This run uses the ASAP7 PDK with modified .lib files. The gates' delay, capacitance and power values were changed, so the results differ from those of the original ASAP7. The other PDK files (.lef, .gds, wire RC) are unchanged.

===== config.mk =====
export PLATFORM = asap7
export DESIGN_NAME = pixel_clock_gen
export DESIGN_NICKNAME = d
export VERILOG_FILES = /design/src/rtl/pixel_clock_pkg.sv /design/src/rtl/pixel_clock_gen_lock_detector.sv /design/src/rtl/pixel_clock_gen.sv
export SDC_FILE = /design/constraint.sdc
export NUM_CORES = 1
export LEC_CHECK = 0
export BUFFER_PORTS_ARGS = -buffer_cell BUFx2_ASAP7_75t_R
export CAP_MARGIN = 0
export CORE_AREA = 2.5 2.5 10.2 10.4
export CORNER = TC
export DETAILED_ROUTE_END_ITERATION = 16
export DIE_AREA = 0 0 12.7 12.9
export GPL_TIMING_DRIVEN = 0
export MAX_ROUTING_LAYER = M5
export PLACE_DENSITY = 0.89
export SLEW_MARGIN = 20
export SYNTH_ARGS = -nofsm -noshare
export SYNTH_HDL_FRONTEND = slang
export SYNTH_SLANG_ARGS = --single-unit
export TC_NLDM_LIB_FILES = /design/modified/asap7sc7p5t_AO_RVT_TT_nldm_211120.lib /design/modified/asap7sc7p5t_INVBUF_RVT_TT_nldm_220122.lib /design/modified/asap7sc7p5t_OA_RVT_TT_nldm_211120.lib /design/modified/asap7sc7p5t_SIMPLE_RVT_TT_nldm_211120.lib /design/modified/asap7sc7p5t_SEQ_RVT_TT_nldm_220123.lib
export TNS_END_PERCENT = 10

===== constraint.sdc =====
# times in ps, capacitances in fF
create_clock -name clki -period 500 [get_ports clki]
set_input_delay 75 -clock clki [delete_from_list [all_inputs] [get_ports clki]]
set_output_delay 75 -clock clki [all_outputs]
set_load 1 [all_outputs]

===== src/rtl/pixel_clock_pkg.sv =====
// pixel_clock_pkg
// Shared constants and helpers for the pixel-clock generator and the VGA
// timing generator that runs off its strobe.
//   - Default oscillator and pixel frequencies.
//   - Width of the lock strobe counter.
//   - VGA 640x480 horizontal (pixels) and vertical (lines) timing.
//   - calc_inc(): phase increment for the DDS divider.
package pixel_clock_pkg;

  localparam int unsigned DEFAULT_REF_FREQ_HZ = 133_000_000;
  localparam int unsigned DEFAULT_OUT_FREQ_HZ = 25_175_000;

  localparam int unsigned LOCK_CNT_WIDTH = 16;

  localparam int unsigned H_ACTIVE = 640;
  localparam int unsigned H_FRONT  = 16;
  localparam int unsigned H_SYNC   = 96;
  localparam int unsigned H_BACK   = 48;
  localparam int unsigned H_TOTAL  = H_ACTIVE + H_FRONT + H_SYNC + H_BACK;

  localparam int unsigned V_ACTIVE = 480;
  localparam int unsigned V_FRONT  = 10;
  localparam int unsigned V_SYNC   = 2;
  localparam int unsigned V_BACK   = 33;
  localparam int unsigned V_TOTAL  = V_ACTIVE + V_FRONT + V_SYNC + V_BACK;

  // round(out_hz * 2^width / ref_hz), round-half-up. The product is formed
  // by binary long division so that widths up to 48 bits never overflow the
  // 64-bit intermediate, which a direct multiply would.
  function automatic logic [63:0] calc_inc(input logic [63:0] ref_hz,
                                           input logic [63:0] out_hz,
                                           input int unsigned width);
    logic [63:0] quo;
    logic [63:0] rem;
    quo = out_hz / ref_hz;
    rem = out_hz % ref_hz;
    for (int unsigned i = 0; i < width; i++) begin
      quo = quo << 1;
      rem = rem << 1;
      if (rem >= ref_hz) begin
        rem = rem - ref_hz;
        quo = quo | 64'd1;
      end
    end
    if ((rem << 1) >= ref_hz) begin
      quo = quo + 64'd1;
    end
    return quo;
  endfunction

endpackage


===== src/rtl/pixel_clock_gen_lock_detector.sv =====
// lock_detector
// Counts pixel strobes after reset or standby and raises lock once the
// programmed number has been seen.
//   clki    in  reference clock
//   rst_n   in  asynchronous active-low reset
//   stdby   in  standby; clears the count and the lock flag
//   pclk_en in  strobe that is being registered on this edge
//   lock    out registered lock flag, sticky until reset or standby
module lock_detector
  import pixel_clock_pkg::*;
#(
  parameter int unsigned LOCK_STROBES = 1024
) (
  input  logic clki,
  input  logic rst_n,
  input  logic stdby,
  input  logic pclk_en,
  output logic lock
);

  localparam logic [LOCK_CNT_WIDTH-1:0] TARGET = LOCK_CNT_WIDTH'(LOCK_STROBES);
  localparam logic [LOCK_CNT_WIDTH-1:0] ONE    = LOCK_CNT_WIDTH'(1);

  logic [LOCK_CNT_WIDTH-1:0] cnt_q;
  logic [LOCK_CNT_WIDTH-1:0] cnt_d;
  logic                      lock_q;
  logic                      lock_d;

  // The counter saturates at all-ones; at saturation cnt_q+1 wraps to zero,
  // which can never match TARGET (>= 1), and lock is sticky anyway.
  always_comb begin
    cnt_d  = cnt_q;
    lock_d = lock_q;
    if (stdby) begin
      cnt_d  = '0;
      lock_d = 1'b0;
    end else if (pclk_en) begin
      if (cnt_q != '1) begin
        cnt_d = cnt_q + ONE;
      end
      if ((cnt_q + ONE) == TARGET) begin
        lock_d = 1'b1;
      end
    end
  end

  always_ff @(posedge clki or negedge rst_n) begin
    if (!rst_n) begin
      cnt_q  <= '0;
      lock_q <= 1'b0;
    end else begin
      cnt_q  <= cnt_d;
      lock_q <= lock_d;
    end
  end

  assign lock = lock_q;

endmodule


===== src/rtl/pixel_clock_gen.sv =====
// pixel_clock_gen
// DDS pixel-clock divider: a phase accumulator stepped by a constant
// increment each reference cycle; its carry is the pixel strobe and its MSB
// is a ~50% duty pixel clock.
//   clki    in  reference (oscillator) clock
//   rst_n   in  asynchronous active-low reset
//   stdby   in  standby; freezes the accumulator and clears lock
//   pclk    out pixel clock (accumulator MSB)
//   pclk_en out one-cycle strobe per pixel period
//   lock    out high once LOCK_STROBES strobes have been produced
module pixel_clock_gen
  import pixel_clock_pkg::*;
#(
  parameter int unsigned REF_FREQ_HZ  = DEFAULT_REF_FREQ_HZ,
  parameter int unsigned OUT_FREQ_HZ  = DEFAULT_OUT_FREQ_HZ,
  parameter int unsigned ACC_WIDTH    = 32,
  parameter int unsigned LOCK_STROBES = 1024
) (
  input  logic clki,
  input  logic rst_n,
  input  logic stdby,
  output logic pclk,
  output logic pclk_en,
  output logic lock
);

  if (OUT_FREQ_HZ >= REF_FREQ_HZ / 2) begin : g_bad_freq
    $error("pixel_clock_gen: OUT_FREQ_HZ must be below REF_FREQ_HZ/2");
  end
  if (ACC_WIDTH < 16 || ACC_WIDTH > 48) begin : g_bad_width
    $error("pixel_clock_gen: ACC_WIDTH must be within 16..48");
  end
  if (LOCK_STROBES < 1 || LOCK_STROBES > 65535) begin : g_bad_lock
    $error("pixel_clock_gen: LOCK_STROBES must be within 1..65535");
  end

  localparam logic [ACC_WIDTH-1:0] INC =
    ACC_WIDTH'(calc_inc(64'(REF_FREQ_HZ), 64'(OUT_FREQ_HZ), ACC_WIDTH));

  logic [ACC_WIDTH-1:0] acc_q;
  logic [ACC_WIDTH-1:0] acc_d;
  logic                 carry_d;
  logic                 strobe_d;
  logic                 pclk_q;
  logic                 pclk_en_q;

  // strobe_d is the strobe about to be registered; the lock detector sees it
  // on the same edge so lock rises together with the qualifying pclk_en.
  always_comb begin
    {carry_d, acc_d} = {1'b0, acc_q} + {1'b0, INC};
    strobe_d         = carry_d & ~stdby;
  end

  // In standby the accumulator holds, so a carry that would have happened is
  // simply deferred to the first active edge rather than lost.
  always_ff @(posedge clki or negedge rst_n) begin
    if (!rst_n) begin
      acc_q     <= '0;
      pclk_q    <= 1'b0;
      pclk_en_q <= 1'b0;
    end else if (stdby) begin
      pclk_en_q <= 1'b0;
    end else begin
      acc_q     <= acc_d;
      pclk_q    <= acc_d[ACC_WIDTH-1];
      pclk_en_q <= carry_d;
    end
  end

  lock_detector #(
    .LOCK_STROBES(LOCK_STROBES)
  ) u_lock_detector (
    .clki   (clki),
    .rst_n  (rst_n),
    .stdby  (stdby),
    .pclk_en(strobe_d),
    .lock   (lock)
  );

  assign pclk    = pclk_q;
  assign pclk_en = pclk_en_q;

endmodule


===== asap7_excerpts/config.mk =====
# From asap7/config.mk (excerpt)
# The design's config.mk overrides what is set with ?=.
export DONT_USE_CELLS          = *x1p*_ASAP7* *xp*_ASAP7*
export DONT_USE_CELLS          += SDF* ICG*
export PLACE_DENSITY ?= 0.60
export MIN_ROUTING_LAYER       ?= M2
export MIN_CLK_ROUTING_LAYER   ?= M4
export MAX_ROUTING_LAYER       ?= M7

===== asap7_excerpts/tech.lef =====
# From asap7/lef/asap7_tech_1x_201209.lef (excerpt)
LAYER M1
  TYPE ROUTING ;
  DIRECTION VERTICAL ;
  PITCH 0.036 ;
  WIDTH 0.018 ;
END M1
LAYER M2
  TYPE ROUTING ;
  DIRECTION HORIZONTAL ;
  WIDTH 0.018 ;
  PITCH 0.045 0.036 ;
END M2
LAYER M3
  TYPE ROUTING ;
  DIRECTION VERTICAL ;
  PITCH 0.036 ;
  WIDTH 0.018 ;
END M3
LAYER M4
  TYPE ROUTING ;
  DIRECTION HORIZONTAL ;
  PITCH 0.048 ;
  WIDTH 0.024 ;
END M4
LAYER M5
  TYPE ROUTING ;
  DIRECTION VERTICAL ;
  PITCH 0.048 ;
  WIDTH 0.024 ;
END M5
LAYER M6
  TYPE ROUTING ;
  DIRECTION HORIZONTAL ;
  PITCH 0.064 ;
  WIDTH 0.032 ;
END M6
LAYER M7
  TYPE ROUTING ;
  DIRECTION VERTICAL ;
  PITCH 0.064 ;
  WIDTH 0.032 ;
  TYPE ROUTING ;
  DIRECTION VERTICAL ;
END M7
# From asap7/lef/asap7sc7p5t_28_R_1x_220121a.lef (excerpt)
SITE asap7sc7p5t
  CLASS CORE ;
  SIZE 0.054 BY 0.270 ;
END asap7sc7p5t

===== asap7_excerpts/setRC.tcl =====
# From asap7/setRC.tcl (excerpt)
# kohm/um and fF/um, for estimates until the routed wires are extracted.
set_layer_rc -layer M2 -resistance 4.62311E-02 -capacitance 1.84542E-01
set_layer_rc -layer M3 -resistance 3.63251E-02 -capacitance 1.53955E-01
set_layer_rc -layer M4 -resistance 2.03083E-02 -capacitance 1.89434E-01
set_layer_rc -layer M5 -resistance 1.93005E-02 -capacitance 1.71593E-01
set_layer_rc -layer M6 -resistance 1.18619E-02 -capacitance 1.76146E-01
set_layer_rc -layer M7 -resistance 1.25311E-02 -capacitance 1.47030E-01
set_wire_rc -signal -resistance 3.23151E-02 -capacitance 1.73323E-01
set_wire_rc -clock -resistance 5.13971E-02 -capacitance 1.44549E-01

===== asap7_excerpts/modified/cells.lib =====
/* modified .lib: these are not the original PDK's values */
/* An excerpt, not the whole library; the values are the modified ones that the flow read. It holds,
   for a selection of cell families, the type with the most instances after synthesis (run 1). Some
   cells of the worst setup path after synthesis (run 1) are included. Some of that path's arcs have
   their delay table, with only the index points near the path's slews and loads. Of an arc's
   conditions, only those that set its delay on the path are kept. The other tables are samples, cut
   to their first index points. Units and nominal conditions, the same in each file, are given once.
   Everything else is left out. */
/* /design/modified/asap7sc7p5t_AO_RVT_TT_nldm_211120.lib (modified) */
library (asap7sc7p5t_AO_RVT_TT_nldm_211120) {
  delay_model : table_lookup;
  capacitive_load_unit (1,ff);
  leakage_power_unit : "1pW";
  time_unit : "1ps";
  voltage_unit : "1V";
  nom_voltage : 0.7;
  lu_table_template (delay_template_7x7_x1) {
    variable_1 : input_net_transition;
    variable_2 : total_output_net_capacitance;
  }
  power_lut_template (power_template_7x7_x1) {
    variable_1 : input_transition_time;
    variable_2 : total_output_net_capacitance;
  }
  cell (AO21x1_ASAP7_75t_R) {
    area : 0.08748;
    leakage_power () {
      value : 55.8132;
    }
    pin (Y) {
      direction : output;
      function : "(A1 * A2) + (B)";
      max_capacitance : 46.08;
      timing () {
        related_pin : "A1";
        timing_sense : positive_unate;
        timing_type : combinational;
        cell_rise (delay_template_7x7_x1) {
          index_1 ("5, 10, 20");
          index_2 ("0.72, 1.44");
          values ( \
            "27.0939, 32.4117", \
            "28.8942, 34.2094", \
            "32.2011, 37.522" \
          );
        }
      }
      internal_power () {
        related_pin : "B";
        when : "(!A1 * !A2)";
        rise_power (power_template_7x7_x1) {
          index_1 ("5, 10");
          index_2 ("0.72, 1.44, 2.88");
          values ( \
            "0.152619, 0.15874, 0.163752", \
            "0.146337, 0.152113, 0.157309" \
          );
        }
      }
    }
    pin (A1) {
      direction : input;
      capacitance : 0.428139;
    }
    pin (A2) {
      direction : input;
      capacitance : 0.438915;
    }
    pin (B) {
      direction : input;
      capacitance : 0.439467;
    }
  }
}
/* /design/modified/asap7sc7p5t_INVBUF_RVT_TT_nldm_220122.lib (modified) */
library (asap7sc7p5t_INVBUF_RVT_TT_nldm_211120) {
  lu_table_template (delay_template_7x7_x1) {
    variable_1 : input_net_transition;
    variable_2 : total_output_net_capacitance;
  }
  cell (BUFx2_ASAP7_75t_R) {
    area : 0.0729;
    leakage_power () {
      value : 85.9484;
    }
    pin (Y) {
      direction : output;
      function : "A";
      max_capacitance : 92.16;
      timing () {
        related_pin : "A";
        timing_sense : positive_unate;
        timing_type : combinational;
        cell_rise (delay_template_7x7_x1) {
          index_1 ("5, 10, 20");
          index_2 ("1.44, 2.88, 5.76");
          values ( \
            "21.4239, 25.6184, 33.1769", \
            "23.6727, 27.7791, 35.4761", \
            "27.7596, 31.8938, 39.4189" \
          );
        }
      }
    }
    pin (A) {
      direction : input;
      capacitance : 0.507565;
    }
  }
  cell (INVx1_ASAP7_75t_R) {
    area : 0.04374;
    leakage_power () {
      value : 19.4403;
    }
    pin (Y) {
      direction : output;
      function : "!A";
      max_capacitance : 46.08;
      timing () {
        related_pin : "A";
        timing_sense : negative_unate;
        timing_type : combinational;
        cell_rise (delay_template_7x7_x1) {
          index_1 ("5, 10");
          index_2 ("0.72, 1.44, 2.88");
          values ( \
            "8.84115, 12.5968, 19.9366", \
            "11.1352, 14.8684, 22.1605" \
          );
        }
      }
    }
    pin (A) {
      direction : input;
      capacitance : 0.483544;
    }
  }
}
/* /design/modified/asap7sc7p5t_OA_RVT_TT_nldm_211120.lib (modified) */
library (asap7sc7p5t_OA_RVT_TT_nldm_211120) {
  lu_table_template (delay_template_7x7_x1) {
    variable_1 : input_net_transition;
    variable_2 : total_output_net_capacitance;
  }
  cell (OA21x2_ASAP7_75t_R) {
    area : 0.10206;
    leakage_power () {
      value : 110.25;
    }
    pin (Y) {
      direction : output;
      function : "(A1 * B) + (A2 * B)";
      max_capacitance : 92.16;
    }
    pin (A1) {
      direction : input;
      capacitance : 0.63234;
    }
    pin (A2) {
      direction : input;
      capacitance : 0.666776;
    }
    pin (B) {
      direction : input;
      capacitance : 0.652826;
    }
  }
  cell (OAI22x1_ASAP7_75t_R) {
    area : 0.1458;
    pin (Y) {
      direction : output;
      function : "(!A1 * !A2) + (!B1 * !B2)";
      max_capacitance : 46.08;
      timing () {
        related_pin : "B1";
        timing_sense : negative_unate;
        timing_type : combinational;
        when : "(A1 * A2 * !B2)";
        cell_rise (delay_template_7x7_x1) {
          index_1 ("20, 40");
          index_2 ("0.72, 1.44");
          values ( \
            "25.3931, 29.993", \
            "31.7144, 37.1551" \
          );
        }
      }
    }
    pin (A1) {
      direction : input;
      capacitance : 1.22011;
    }
    pin (A2) {
      direction : input;
      capacitance : 1.37735;
    }
    pin (B1) {
      direction : input;
      capacitance : 1.11577;
    }
    pin (B2) {
      direction : input;
      capacitance : 1.27884;
    }
  }
}
/* /design/modified/asap7sc7p5t_SIMPLE_RVT_TT_nldm_211120.lib (modified) */
library (asap7sc7p5t_SIMPLE_RVT_TT_nldm_211120) {
  lu_table_template (delay_template_7x7_x1) {
    variable_1 : input_net_transition;
    variable_2 : total_output_net_capacitance;
  }
  power_lut_template (power_template_7x7_x1) {
    variable_1 : input_transition_time;
    variable_2 : total_output_net_capacitance;
  }
  cell (AND2x2_ASAP7_75t_R) {
    area : 0.08748;
    leakage_power () {
      value : 101.854;
    }
    pin (Y) {
      direction : output;
      function : "(A * B)";
      max_capacitance : 92.16;
      timing () {
        related_pin : "A";
        timing_sense : positive_unate;
        timing_type : combinational;
        cell_rise (delay_template_7x7_x1) {
          index_1 ("5, 10, 20");
          index_2 ("1.44, 2.88, 5.76");
          values ( \
            "23.3497, 27.6554, 35.1361", \
            "24.8052, 29.0979, 36.6074", \
            "27.5792, 31.8645, 39.3548" \
          );
        }
      }
    }
    pin (A) {
      direction : input;
      capacitance : 0.483326;
    }
    pin (B) {
      direction : input;
      capacitance : 0.526322;
    }
  }
  cell (NAND2x1_ASAP7_75t_R) {
    area : 0.08748;
    leakage_power () {
      value : 60.2154;
    }
    pin (Y) {
      direction : output;
      function : "(!A) + (!B)";
      max_capacitance : 46.08;
      timing () {
        related_pin : "A";
        timing_sense : negative_unate;
        timing_type : combinational;
        cell_rise (delay_template_7x7_x1) {
          index_1 ("5, 10, 20");
          index_2 ("0.72, 1.44");
          values ( \
            "11.9337, 15.3425", \
            "13.9064, 17.4271", \
            "18.1133, 21.5677" \
          );
        }
      }
    }
    pin (A) {
      direction : input;
      capacitance : 0.970379;
    }
    pin (B) {
      direction : input;
      capacitance : 0.970524;
    }
  }
  cell (NOR2x1_ASAP7_75t_R) {
    area : 0.08748;
    leakage_power () {
      value : 58.2646;
    }
    pin (Y) {
      direction : output;
      function : "(!A * !B)";
      max_capacitance : 46.08;
      timing () {
        related_pin : "A";
        timing_sense : negative_unate;
        timing_type : combinational;
        cell_rise (delay_template_7x7_x1) {
          index_1 ("5, 10");
          index_2 ("0.72, 1.44");
          values ( \
            "11.5852, 15.0874", \
            "13.4621, 16.9919" \
          );
        }
      }
    }
    pin (A) {
      direction : input;
      capacitance : 0.881197;
    }
    pin (B) {
      direction : input;
      capacitance : 0.895118;
    }
  }
  cell (OR3x1_ASAP7_75t_R) {
    area : 0.08748;
    leakage_power () {
      value : 48.4054;
    }
    pin (Y) {
      direction : output;
      function : "(A) + (B) + (C)";
      max_capacitance : 46.08;
      timing () {
        related_pin : "C";
        timing_sense : positive_unate;
        timing_type : combinational;
        cell_fall (delay_template_7x7_x1) {
          index_1 ("40, 80, 160");
          index_2 ("1.44, 2.88, 5.76");
          values ( \
            "58.8707, 67.9996, 83.7081", \
            "67.1858, 76.6317, 92.6132", \
            "79.5444, 89.512, 106.084" \
          );
        }
      }
    }
    pin (A) {
      direction : input;
      capacitance : 0.520528;
    }
    pin (B) {
      direction : input;
      capacitance : 0.486695;
    }
    pin (C) {
      direction : input;
      capacitance : 0.486946;
    }
  }
  cell (OR4x1_ASAP7_75t_R) {
    area : 0.10206;
    pin (Y) {
      direction : output;
      function : "(A) + (B) + (C) + (D)";
      max_capacitance : 46.08;
      timing () {
        related_pin : "B";
        timing_sense : positive_unate;
        timing_type : combinational;
        cell_fall (delay_template_7x7_x1) {
          index_1 ("10, 20, 40");
          index_2 ("0.72, 1.44, 2.88");
          values ( \
            "54.0935, 60.334, 70.4245", \
            "57.4305, 63.6544, 73.7439", \
            "64.5307, 70.7336, 80.885" \
          );
        }
      }
      timing () {
        related_pin : "D";
        timing_sense : positive_unate;
        timing_type : combinational;
        cell_fall (delay_template_7x7_x1) {
          index_1 ("40, 80");
          index_2 ("0.72, 1.44, 2.88");
          values ( \
            "65.7306, 71.9535, 81.9961", \
            "73.223, 79.6403, 90.0812" \
          );
        }
      }
    }
    pin (A) {
      direction : input;
      capacitance : 0.524634;
    }
    pin (B) {
      direction : input;
      capacitance : 0.485632;
    }
    pin (C) {
      direction : input;
      capacitance : 0.482044;
    }
    pin (D) {
      direction : input;
      capacitance : 0.499164;
    }
  }
  cell (OR5x1_ASAP7_75t_R) {
    area : 0.11664;
    pin (Y) {
      direction : output;
      function : "(A) + (B) + (C) + (D) + (E)";
      max_capacitance : 46.08;
      timing () {
        related_pin : "B";
        timing_sense : positive_unate;
        timing_type : combinational;
        cell_fall (delay_template_7x7_x1) {
          index_1 ("20, 40, 80");
          index_2 ("1.44, 2.88, 5.76, 11.52");
          values ( \
            "73.463, 84.5522, 102.716, 134.131", \
            "80.0813, 91.1612, 109.317, 140.766", \
            "92.2044, 103.703, 122.196, 153.786" \
          );
        }
      }
    }
    pin (A) {
      direction : input;
      capacitance : 0.454662;
    }
    pin (B) {
      direction : input;
      capacitance : 0.413307;
    }
    pin (C) {
      direction : input;
      capacitance : 0.411845;
    }
    pin (D) {
      direction : input;
      capacitance : 0.4124;
    }
    pin (E) {
      direction : input;
      capacitance : 0.445231;
    }
  }
  cell (TIEHIx1_ASAP7_75t_R) {
    area : 0.04374;
    leakage_power () {
      value : 0.298123;
    }
    pin (H) {
      direction : output;
      function : "1";
    }
  }
  cell (XNOR2x1_ASAP7_75t_R) {
    area : 0.17496;
    pin (Y) {
      direction : output;
      function : "(A * B) + (!A * !B)";
      max_capacitance : 46.08;
      timing () {
        related_pin : "B";
        timing_sense : positive_unate;
        timing_type : combinational;
        when : "A";
        cell_fall (delay_template_7x7_x1) {
          index_1 ("20, 40, 80");
          index_2 ("0.72, 1.44, 2.88");
          values ( \
            "30.8666, 34.164, 40.2117", \
            "38.7543, 42.1125, 48.2844", \
            "49.6555, 53.1303, 59.3439" \
          );
        }
      }
    }
    pin (A) {
      direction : input;
      capacitance : 1.44358;
    }
    pin (B) {
      direction : input;
      capacitance : 1.44053;
    }
  }
  cell (XNOR2x2_ASAP7_75t_R) {
    area : 0.16038;
    leakage_power () {
      value : 96.9802;
    }
    pin (Y) {
      direction : output;
      function : "(A * B) + (!A * !B)";
      max_capacitance : 92.16;
      internal_power () {
        related_pin : "B";
        when : "!A";
        rise_power (power_template_7x7_x1) {
          index_1 ("5, 10, 20");
          index_2 ("1.44, 2.88");
          values ( \
            "0.494588, 0.502504", \
            "0.490589, 0.498177", \
            "0.484701, 0.492289" \
          );
        }
      }
    }
    pin (A) {
      direction : input;
      capacitance : 0.924022;
    }
    pin (B) {
      direction : input;
      capacitance : 0.893331;
    }
  }
}
/* /design/modified/asap7sc7p5t_SEQ_RVT_TT_nldm_220123.lib (modified) */
library (asap7sc7p5t_SEQ_RVT_TT_nldm_220123) {
  lu_table_template (delay_template_7x7) {
    variable_1 : input_net_transition;
    variable_2 : total_output_net_capacitance;
  }
  power_lut_template (passive_power_template_7x1) {
    variable_1 : input_transition_time;
  }
  cell (DFFASRHQNx1_ASAP7_75t_R) {
    area : 0.37908;
    leakage_power () {
      value : 118.308;
    }
    pin (QN) {
      direction : output;
      function : "IQN";
      max_capacitance : 46.08;
      timing () {
        related_pin : "CLK";
        timing_sense : non_unate;
        timing_type : rising_edge;
        cell_fall (delay_template_7x7) {
          index_1 ("5, 10, 20");
          index_2 ("2.88, 5.76");
          values ( \
            "70.5769, 84.6776", \
            "72.3927, 86.4932", \
            "75.9215, 90.0246" \
          );
        }
      }
    }
    pin (CLK) {
      direction : input;
      capacitance : 0.430496;
      internal_power () {
        when : "(!D * !RESETN * !SETN * !QN)";
        rise_power (passive_power_template_7x1) {
          index_1 ("5, 10, 20");
          values ( \
            "0.301726, 0.298442, 0.292928" \
          );
        }
      }
    }
    pin (D) {
      direction : input;
      capacitance : 0.522361;
    }
    pin (RESETN) {
      direction : input;
      capacitance : 0.688005;
    }
    pin (SETN) {
      direction : input;
      capacitance : 1.00389;
    }
    ff (IQN,IQNN) {
      clear : "!SETN";
      clocked_on : "CLK";
      next_state : "!D";
      preset : "!RESETN";
    }
  }
}

(results with the modified .lib)
# After elaboration in Yosys (flattened, before gate mapping)
# Cells that the tools add are included.
# totals
output_inout_bits	3
regBits	51
word_cells	23
# op_classes
reduce_logical	5
n_eq_ne	2
add_sub_neg	2
muxes	7
n_bitwise	2
# ops
operator	n
$mux 16	3
$add 32x30->33 const B	1
$add 16x1->16 const B	1
$eq 16x11->1 const B	1
$ne 16x16->1 const B	1
$reduce_bool 2->1	3
$mux 1	4
$reduce_and 2->1	2
$and 1x1->1	1
$not 1->1	1

# Longest topological paths before layout
# Gate-level depths: netlist (run 1).
# logic_depth
depth_word	5
mapped_depth	8
mapped_depth_nobuf	7

# Modules after synthesis
# A second synthesis (run 1) with hierarchy kept.
# unflattened
cells_unflattened	252
hier_area_um2	39.104
# modules_own_cells
module	instances	seq_area_each_um2	area_each_um2	cells_per_inst
pixel_clock_gen	1	10.993	23.547	142
lock_detector	1	6.444	15.557	110

# Worst setup path after synthesis (run 1)
# OpenSTA, ideal clock, no wires.
# synth_path
kind	reg2reg
from	reg u_lock_detector.cnt_q[0]
to	reg u_lock_detector.lock_q (netlist: u_lock_detector.lock)
t_arrival_ps	451.4
stages_incl_launch_ff	7
t_required_ps	476.7
slack_ps	25.2
path_cell_list	DFFASRHQNx1 -> OR5x1 -> OR3x1 -> OR4x1 -> XNOR2x1 -> OR4x1 -> OAI22x1
# synth_between
elab_chain_len	4
# synth_lines
element	line	text
from (decl)	pixel_clock_gen_lock_detector.sv:24	logic [LOCK_CNT_WIDTH-1:0] cnt_q;
from (signal assigned)	pixel_clock_gen_lock_detector.sv:52	cnt_q <= cnt_d;
$add 16x1->16	pixel_clock_gen_lock_detector.sv:41	if ((cnt_q + ONE) == TARGET) begin
$eq 16x11->1	pixel_clock_gen_lock_detector.sv:41	
$reduce_bool 2->1 (no source line)	--	
$reduce_and 2->1 (no source line)	--	
to (signal assigned)	pixel_clock_gen_lock_detector.sv:53	lock_q <= lock_d;
to (decl)	pixel_clock_gen_lock_detector.sv:26	logic lock_q;
# No other way between the ends.
# A chain may end at the register's enable or synchronous reset.

# Final worst setup path (run 1)
# Same ends and word-level chain as after synthesis.

# The excerpt's cells in the synthesized netlist (run 1)
# synth_cell_usage
cell_type	n	area_um2
DFFASRHQNx1	46	17.438
XNOR2x2	16	2.566
INVx1	16	0.700
AO21x1	13	1.137
NOR2x1	13	1.137
OR3x1	13	1.137
AND2x2	12	1.050
OR4x1	10	1.021
OA21x2	9	0.919
BUFx2	9	0.656
OAI22x1	5	0.729
OR5x1	5	0.583
XNOR2x1	1	0.175
NAND2x1	1	0.087
TIEHIx1	1	0.044
other types (13)	51	5.919
all cells	221	35.298

# Cell delays on the worst setup path before layout (run 1)
# OpenSTA, ideal clock, no wires.
# synth_launch
kind	reg2reg
launch_clk_at_ps	0.0
# synth_path_arcs
cell_type	arc	edge_in_out	input_slew_ps	load_fF	arc_delay_ps	out_arrival_ps
DFFASRHQNx1	CLK->QN	rise->fall	0.0	3.62	72.4	72.4
OR5x1	B->Y	fall->fall	45.0	3.21	94.8	167.2
OR3x1	C->Y	fall->fall	51.9	3.31	72.9	240.1
OR4x1	D->Y	fall->fall	45.0	2.33	79.2	319.3
XNOR2x1	B->Y	fall->fall	39.1	1.60	42.5	361.7
OR4x1	B->Y	fall->fall	28.2	1.12	63.7	425.5
OAI22x1	B1->Y	fall->rise	26.0	0.52	25.9	451.4
# synth_capture
t_arrival_ps	451.4
t_required_ps	476.7
slack_ps	25.2

(results with the modified .lib)
==> impl_metrics.tcl, run 1 <==
set metrics [dict create \
    postSynthCellCount 221 \
    outcome "complete, no violations" \
    ys_types 28 \
    fin_hold_ws_ps 19.8 \
    cts_max_level 2 \
    start_kind "register" \
    reg2reg_to "u_lock_detector.lock" \
    yosys-top-cells-area "DFFASRHQNx1 (49%), XNOR2x2 (7.3%), XOR2x2 (5.0%), AO21x1 (3.2%), NOR2x1 (3.2%)" \
    cts_tree "done" \
    wl_m2_um 196 \
    vias_per_cell 6.35 \
    wl_per_cell_um 1.62 \
    syn_to_final_growth_pct 18.1 \
    syn_area_per_cell_um2 0.160 \
    hold_viol 0 \
    ios 6 \
    clk_pin_slew_ps 49 \
    cts_max_path_buffers 2 \
    grt-ovfl-total 0 \
    io_buffers 5 \
    wl_m4_um 43 \
    r2r_cells 6 \
    netlist.area_leader.share_pct 49.4 \
    setup_slack_ps 5.30 \
    final_cell_mix "DFFASRHQNx1 (46), TIEHIx1 (46), BUFx2 (20), INVx1 (17), XNOR2x2 (16)" \
    hp-class "primary input to asynchronous set/reset pin" \
    vias 2203 \
    slew_viol_final 0 \
    dr_wl_m3_um 312 \
    grt_pass1_wl_um 911 \
    grt_pass1_vias 2036 \
    reg2reg_from "u_lock_detector.cnt_q[0]" \
    cts_buffers 5 \
    dp_slack_ps -4.07 \
    place_hpwl_um 391 \
    drc 0 \
    detail-route-antenna-nets 0 \
    nets 294 \
    antenna_cells 0 \
    path_class "register to register" \
    cp-endpoint "u_lock_detector.lock" \
    cap_viol_max_count 0 \
    rows 28 \
    end_kind "register" \
    clkLatencyLatePin_ps 69 \
    min_period_over_period_pct 98.9 \
    cts_sinks 46 \
    wirelength_um 562 \
    startpoint "u_lock_detector.cnt_q[0]" \
    crit_path_max_fanout 7 \
    first_pass_iters 4 \
    setup_viol 0 \
    start_util_pct 61.3 \
    synth.yosys.seq_area_share_pct 49.4 \
    coreArea_um2 57.6 \
    slew_headroom_pct 61.7 \
    syn_area_um2 35.3 \
    grt_max_degree 47 \
    tightest_slew_ps 123 \
    fin_crit_ps 495 \
    vdd_drop_max_mv 2.52 \
    routabilityCongestion 0.596 \
    power_density_nw_per_um2 11200 \
    worstPathArrival_ps 543 \
    p_leak_nw 14.2 \
    r2r_slack_ps 5 \
    dieWidth_um 12.7 \
    die-area_um2 164 \
    yosys_warnings 1 \
    grt_usage_pct 5.32 \
    worstPathRequired_ps 548 \
    yosysTopAreaCell "DFFASRHQNx1" \
    skew_ps 6.61 \
    drive_above_1_share_pct 34.4 \
    synth-seq-cells 46 \
    drt_iter0_markers 52 \
    max_clock_freq_ghz 2.02 \
    cts-root-buf "BUFx2" \
    die_y_um 12.9 \
]
critical path, stage by stage, from the launching register on:
cell and delay, ps:
DFFASRHQNx1 91, OR5x1 86, OR3x1 74, OR4x1 83, XNOR2x1 46, OR4x1 67
OAI22x1 27
what timing repair did:
action	4_1_cts	5_1_grt
setup endpoints to repair	5	11
pin swaps	1	6
gates resized for setup	0	1
hold buffers	0	1
hold endpoints to repair	0	8
setup buffers	2	8
where the power goes:
group          leakage [nW]  internal (W)  switching [W]
Clock                 0.547     0.0000238      0.0000322
Combinational          10.5      0.000138      0.0000646
Sequential             3.13      0.000169      0.0000392
synthesized netlist by cell type:
| cell type | number |
|---|---|
| BUFx3 | 2 |
| XNOR2x1 | 1 |
| INVx2 | 1 |
| AND5x1 | 2 |
| INVx1 | 16 |
| AO21x1 | 13 |
| NAND2x1 | 1 |
| AND3x1 | 4 |
| AO22x1 | 1 |
| AND2x2 | 12 |
| OAI22x1 | 5 |
| BUFx2 | 9 |
| OAI21x1 | 8 |
| AO21x2 | 1 |
| NOR2x1 | 13 |
| DFFASRHQNx1 | 46 |
| TIEHIx1 | 1 |
| OR5x1 | 5 |
| OA21x2 | 9 |
| OR2x2 | 9 |
| XNOR2x2 | 16 |
| XOR2x2 | 11 |
| OR3x1 | 13 |
| AOI21x1 | 3 |
| AND4x1 | 1 |
| OR4x1 | 10 |
| OA211x2 | 5 |
| AO32x1 | 3 |
state kept, by name (all words and copies together), names as in the netlist:
register	count
acc_q	28
u_lock_detector.cnt_q	16
pclk_en	1
u_lock_detector.lock	1
area by class of cell:
cell class              instances  area [um^2]
flip-flops and latches         46         17.4
multi-input cells             146         16.4
clock buffers                   6        0.685
clock inverters                 1       0.0437
tie cells                      46         2.01
plain buffers                  11        0.831
repair buffers                 18         1.87
well taps                      56         1.63
fillers                       282         15.9
inverters                      17        0.758
routing by layer:
| layer | vias up | global-route usage, % | part of all wire [%] |
|---|---|---|---|
| M1 | 850 | - | - |
| M2 | 1233 | 8.51 | 35 |
| M3 | 108 | 9.04 | 56 |
| M4 | 12 | 1.22 | 7.7 |
| M5 | 0 | 0.843 | 1.4 |
| M6 | 0 | - | 0 |
| M7 | - | - | 0 |
through the flow:
step                      TNS, ps  total power (W)  util, %  cell area, um^2  cells
after floorplan                 0         0.000374        -             37.3    266
after global placement      -1.66         0.000391     68.2             39.3    327
after detailed placement    -4.61         0.000395     68.2             39.3    327
after CTS                   -6.76         0.000450     69.9             40.2    336
after global routing        -3.05         0.000481     72.4             41.7    347
final                           0         0.000467     72.4             41.7    347
kinds of logic (layout without fill, tap and decap cells):
family                    Yosys count  after routing  synth area share (%)
AOI/OAI and AO/OA                  48             48                  14.8
xor gates and xnor gates           28             28                  12.8
buffers and inverters              28             53                  4.50
DFF                                46             46                  49.4
other                               1             46                 0.124
and+or+nand+nor                    70             70                  18.4
worst min-delay path by stage:
stage	cells after the start	startpoint	slack, ps	to
global placement	1	u_lock_detector.lock	67	u_lock_detector.lock
CTS	1	rst_n	51	u_lock_detector.cnt_q[13]
finish	2	rst_n	20	pclk_en
floorplan	0	rst_n	53	acc_q[10]
detailed placement	1	u_lock_detector.lock	68	u_lock_detector.lock
global route	2	rst_n	17	pclk_en
Power figures use the tool's default switching activity.
==> run 2: changes to the inputs <==
--- a/config.mk
+++ b/config.mk
@@ -5,15 +5,15 @@
 export SDC_FILE = /design/constraint.sdc
 export NUM_CORES = 1
 export LEC_CHECK = 0
-export BUFFER_PORTS_ARGS = -buffer_cell BUFx2_ASAP7_75t_R
 export CAP_MARGIN = 0
-export CORE_AREA = 2.5 2.5 10.2 10.4
+export CORE_AREA = 2.5 2.5 10.1 10.3
 export CORNER = TC
 export DETAILED_ROUTE_END_ITERATION = 16
-export DIE_AREA = 0 0 12.7 12.9
+export DIE_AREA = 0 0 12.6 12.8
+export DONT_BUFFER_PORTS = 1
 export GPL_TIMING_DRIVEN = 0
 export MAX_ROUTING_LAYER = M5
-export PLACE_DENSITY = 0.89
+export PLACE_DENSITY = 0.9
 export SLEW_MARGIN = 20
 export SYNTH_ARGS = -nofsm -noshare
 export SYNTH_HDL_FRONTEND = slang
(results with the modified .lib)
==> run 2 against run 1 <==
Effect of this change: final cell count shrank 1.2%; critical path depth is 2 higher; clock power rose by 13%.
==> impl_metrics.tcl, run 2 (synthesis gave the netlist of run 1 again) <==
set metrics [dict create \
    top_regs "acc_q (28), u_lock_detector.cnt_q (16)" \
    rows 28 \
    wirelength_um 538 \
    path_class "register to register" \
    syn_to_final_growth_pct 16.3 \
    grt_pass1_wl_um 908 \
    setup_viol 0 \
    vdd_drop_max_mv 2.65 \
    final_cell_mix "DFFASRHQNx1 (46), TIEHIx1 (46), INVx1 (16), XNOR2x2 (16), BUFx3 (15)" \
    clk_pin_slew_ps 48 \
    grt_max_degree 47 \
    num-fill-cells 246 \
    clkLatencyLatePin_ps 69 \
    dieWidth_um 12.6 \
    cts_tree "done" \
    p_comb_share_pct 41.9 \
    cts_buffers 5 \
    place_hpwl_um 383 \
    skew_ps 7.10 \
    cts-root-buf "BUFx2" \
    first_pass_iters 4 \
    fin_crit_ps 490 \
    start_kind "register" \
    cts_max_path_buffers 2 \
    slew_headroom_pct 25.1 \
    dp_cells 322 \
    min_period_over_period_pct 98.1 \
    clock_power_share_pct 13.7 \
    max_clock_freq_ghz 2.04 \
    nets 289 \
    dp_slack_ps -2.59 \
    grt_pass1_vias 2064 \
    end_kind "register" \
    cts_max_level 2 \
    worstPathArrival_ps 560 \
    worstPathRequired_ps 570 \
    sw_frac_of_total_pct 28.6 \
    outcome "complete, no violations" \
    setup_slack_ps 9.52 \
    fin_cells 343 \
    largest_register "acc_q" \
    power_density_nw_per_um2 11300 \
    vias 2226 \
    intPower_w 0.000330 \
    seqPwrFrac_pct 44.4 \
    drc 0 \
    die_y_um 12.8 \
    slew_viol_final 0 \
    tightest_slew_ps 240 \
    die-area_um2 161 \
    coreArea_um2 57.2 \
    io_buffers 0 \
    rsz0062_at_grt "true" \
    antenna_cells 0 \
    post-route-util_pct 71.8 \
    wl_per_cell_um 1.57 \
    ios 6 \
    crit_path_max_fanout 7 \
    hp-class "primary input to asynchronous set/reset pin" \
    switchingPower_w 0.000132 \
    grt_usage_pct 5.31 \
    grt-ovfl-total 0 \
    cap_viol_max_count 0 \
    cts_sinks 46 \
    drt_iter0_markers 87 \
    vias_per_cell 6.49 \
    routabilityCongestion 0.590 \
    p_leak_nw 13.9 \
    hold_viol 0 \
    drive_above_1_share_pct 34.1 \
    detail-route-antenna-nets 0 \
    start_util_pct 61.8 \
    largest_reg_flops 28 \
]
## run 2: layout make-up
class / count / area (um^2) / share of cell area [%]
timing repair buffer: 13 / 1.12 / 2.74
tap: 56 / 1.63 / 3.98
inverter: 17 / 0.758 / 1.85
clock buffer: 7 / 0.860 / 2.10
buffer: 11 / 0.846 / 2.06
sequential: 46 / 17.4 / 42.5
tie: 46 / 2.01 / 4.90
clock inverter: 1 / 0.0729 / 0.178
multi-input combinational: 146 / 16.3 / 39.7
## run 2: repair_timing
item	4_1_cts	5_1_grt
hold endpoints to repair	46	0
pin swaps	2	5
gates resized for setup	2	1
hold buffers	1	0
setup buffers	2	10
setup endpoints to repair	3	7
## run 2: critical path: stages (launching register included)
cell	delay, ps
DFFASRHQNx1	78
OA21x2	49
OA21x2	49
OR4x1	83
AO21x1	54
BUFx3	35
AO21x2	56
AO32x1	57
BUFx2	27
## run 2: power groups by stage
| stage | clock (W) | combinational (W) | sequential [W] |
|---|---|---|---|
| 2_1_floorplan | 0 | 0.000168 | 0.000206 |
| 3_3_place_gp | 0 | 0.000176 | 0.000211 |
| 3_5_place_dp | 0 | 0.000178 | 0.000212 |
| 4_1_cts | 0.0000641 | 0.000181 | 0.000208 |
| 5_1_grt | 0.0000668 | 0.000201 | 0.000208 |
| 6_report | 0.0000631 | 0.000194 | 0.000205 |
## run 2: path summary, 6_finish.rpt
check | start | end | cells after the start | slack [ps]
worst max-delay path | acc_q[5] | u_lock_detector.cnt_q[8] | 8 | 10
worst min-delay path | rst_n | acc_q[28] | 1 | 42
worst max register to register | acc_q[5] | u_lock_detector.cnt_q[8] | 8 | 10
worst min register to register | u_lock_detector.lock | u_lock_detector.lock | 1 | 69
max in group asynchronous | rst_n | u_lock_detector.cnt_q[0] | 1 | 401
min in group clki | stdby | u_lock_detector.cnt_q[3] | 3 | 52
## run 2: stage by stage
step | cell area (um^2) | hold slack [ps] | total power [W] | setup TNS, ps
after floorplan | 37.3 | 52.8 | 0.000374 | 0
after global placement | 38.9 | 53.8 | 0.000386 | 0
after detailed placement | 38.9 | 53.8 | 0.000390 | -2.59
after CTS | 40.2 | 48.3 | 0.000453 | -5.83
after global routing | 41.0 | 46.0 | 0.000477 | -0.694
final | 41.0 | 42.1 | 0.000462 | 0
## run 2: per-layer routing
| metal | global-route usage, % | share of wire, % | wire (um) | vias up |
|---|---|---|---|---|
| M1 | - | - | - | 841 |
| M2 | 8.25 | 34 | 183 | 1248 |
| M3 | 8.87 | 54 | 291 | 123 |
| M4 | 1.55 | 9.9 | 53 | 14 |
| M5 | 1.00 | 1.9 | 10 | 0 |
| M6 | - | 0 | 0 | 0 |
| M7 | - | 0 | 0 | - |
==> run 3: changes to the inputs <==
--- a/config.mk
+++ b/config.mk
@@ -6,14 +6,16 @@
 export NUM_CORES = 1
 export LEC_CHECK = 0
 export CAP_MARGIN = 0
-export CORE_AREA = 2.5 2.5 10.1 10.3
+export CELL_PAD_IN_SITES_DETAIL_PLACEMENT = 0
+export CELL_PAD_IN_SITES_GLOBAL_PLACEMENT = 2
+export CORE_AREA = 2.5 2.5 11.5 11.7
 export CORNER = TC
 export DETAILED_ROUTE_END_ITERATION = 16
-export DIE_AREA = 0 0 12.6 12.8
+export DIE_AREA = 0 0 14 14.2
 export DONT_BUFFER_PORTS = 1
 export GPL_TIMING_DRIVEN = 0
 export MAX_ROUTING_LAYER = M5
-export PLACE_DENSITY = 0.9
+export PLACE_DENSITY = 0.89
 export SLEW_MARGIN = 20
 export SYNTH_ARGS = -nofsm -noshare
 export SYNTH_HDL_FRONTEND = slang
(results with the modified .lib)
==> run 3 against run 2 <==
Effect of this change: register-to-register slack worse by 2 ps; final area increased by 0.89%; utilization decreased by 20 points; power is 2.7% lower; non-clock buffer count rose by 3; critical path type unchanged; sequential share of layout area fell by 0.37 points; global-route usage shrank 0.91 points; first-iteration DRC count fell by 52%; clock-buffer cell count decreased by 2.
==> impl_metrics.tcl, run 3 (synthesis gave the netlist of run 1 again) <==
set metrics [dict create \
    clkLatencyLatePin_ps 71 \
    clk_pin_slew_ps 50 \
    grt-ovfl-total 0 \
    num-fill-cells 437 \
    cts_sinks 46 \
    largest_register "acc_q" \
    intPower_w 0.000316 \
    cts_buffers 5 \
    wirelength_um 545 \
    cts_max_level 2 \
    p_leak_nw 13.8 \
    drc 0 \
    wl_per_cell_um 1.53 \
    cts_max_path_buffers 2 \
    min_period_over_period_pct 98.4 \
    detail-route-antenna-nets 0 \
    drive_above_1_share_pct 34.1 \
    routabilityCongestion 0.583 \
    vias_per_cell 6.00 \
    end_kind "register" \
    rows 33 \
    tightest_slew_ps 121 \
    outcome "complete, no violations" \
    largest_reg_flops 28 \
    vias 2135 \
    grt_pass1_wl_um 888 \
    fin_crit_ps 492 \
    first_pass_iters 2 \
    cts-root-buf "BUFx2" \
    finalSetupTns_ps 0 \
    die-area_um2 199 \
    grt_max_degree 47 \
    nets 292 \
    power_density_nw_per_um2 10900 \
    clock_power_share_pct 10.4 \
    hp-class "primary input to asynchronous set/reset pin" \
    start_util_pct 44.5 \
    regArea_um2 17.4 \
    grt_pass1_vias 1956 \
    antenna_cells 0 \
    cts_tree "done" \
    top_regs "acc_q (28), u_lock_detector.cnt_q (16)" \
    sw_frac_of_total_pct 29.7 \
    p_total_w 0.000449 \
    multiInputGateArea_um2 16.2 \
    worstPathRequired_ps 550 \
    io_buffers 0 \
    slew_viol_final 0 \
    start_kind "register" \
    p_comb_share_pct 43.8 \
    ios 6 \
    grt_usage_pct 4.40 \
    switchingPower_w 0.000134 \
    hold_viol 0 \
    coreArea_um2 79.4 \
    drt_iter0_markers 42 \
    vdd_drop_max_mv 2.86 \
    crit_path_max_fanout 5 \
    max_clock_freq_ghz 2.03 \
    cap_viol_max_count 0 \
    path_class "register to register" \
    syn_to_final_growth_pct 17.3 \
    worstPathArrival_ps 542 \
    slew_headroom_pct 62.0 \
    die_y_um 14.2 \
    dieWidth_um 14 \
    seqPwrFrac_pct 45.8 \
    place_hpwl_um 378 \
    setup_viol 0 \
    final_cell_mix "DFFASRHQNx1 (46), TIEHIx1 (46), INVx1 (17), BUFx2 (16), XNOR2x2 (16)" \
    skew_ps 6.79 \
]
-- run 3: worst max-delay path: stages, from the launching register on --
cell	delay, ps
DFFASRHQNx1	84
OR5x1	89
OR3x2	76
OR4x1	79
XNOR2x1	46
OR4x1	68
OAI22x1	27
-- run 3: metal layers --
| metal | global-route usage [%] | up-vias | routed length, um |
|---|---|---|---|
| M1 | - | 846 | - |
| M2 | 7.56 | 1213 | 230 |
| M3 | 6.78 | 67 | 271 |
| M4 | 1.07 | 9 | 33 |
| M5 | 0.986 | 0 | 10 |
| M6 | - | 0 | 0 |
| M7 | - | - | 0 |
-- run 3: layout make-up --
| cell class | instances | share of cell area, % |
|---|---|---|
| repair buffers | 16 | 3.87 |
| clock inverters | 3 | 0.563 |
| multi-input cells | 146 | 39.2 |
| well taps | 66 | 4.65 |
| flip-flops and latches | 46 | 42.1 |
| clock buffers | 5 | 0.880 |
| plain buffers | 11 | 2.01 |
| inverters | 17 | 1.83 |
| tie cells | 46 | 4.86 |
-- run 3: repair_timing --
action | CTS | global route
setup buffers | 1 | 11
setup endpoints to repair | 3 | 9
gates cloned | 0 | 0
hold buffers | 1 | 1
gates resized for setup | 1 | 0
hold endpoints to repair | 46 | 2
pin swaps | 1 | 5
-- run 3: stage by stage --
stage                     util (%)  instance area [um^2]  instances  worst slack (ps)  hold WS, ps
after floorplan                  -                  37.3        266              25.2         52.8
after global placement        49.4                  39.2        332             -3.94         53.9
after detailed placement      49.4                  39.2        332             -5.96         53.9
after CTS                     50.3                  40.0        342             -7.58         48.1
after global routing          52.2                  41.4        356             -4.42         20.2
final                         52.2                  41.4        356              7.84         22.2
-- run 3: worst paths after layout --
kind                                          start                        to  slack, ps  cells past startpoint
min in group clki                             stdby  u_lock_detector.cnt_q[3]         50                      3
hold reg to reg                u_lock_detector.lock      u_lock_detector.lock         66                      1
max in group asynchronous                     rst_n                  acc_q[9]        364                      4
hold / removal                                rst_n                 acc_q[25]         22                      2
setup reg to reg           u_lock_detector.cnt_q[1]      u_lock_detector.lock          8                      6
setup / recovery           u_lock_detector.cnt_q[1]      u_lock_detector.lock          8                      6
-- run 3: power by group through the flow --
stage          clock network [W]  logic, W  registers [W]
5_1_grt                0.0000505  0.000206       0.000209
6_report               0.0000468  0.000197       0.000206
4_1_cts                0.0000482  0.000181       0.000208
2_1_floorplan                  0  0.000168       0.000206
3_5_place_dp                   0  0.000178       0.000212
3_3_place_gp                   0  0.000177       0.000211
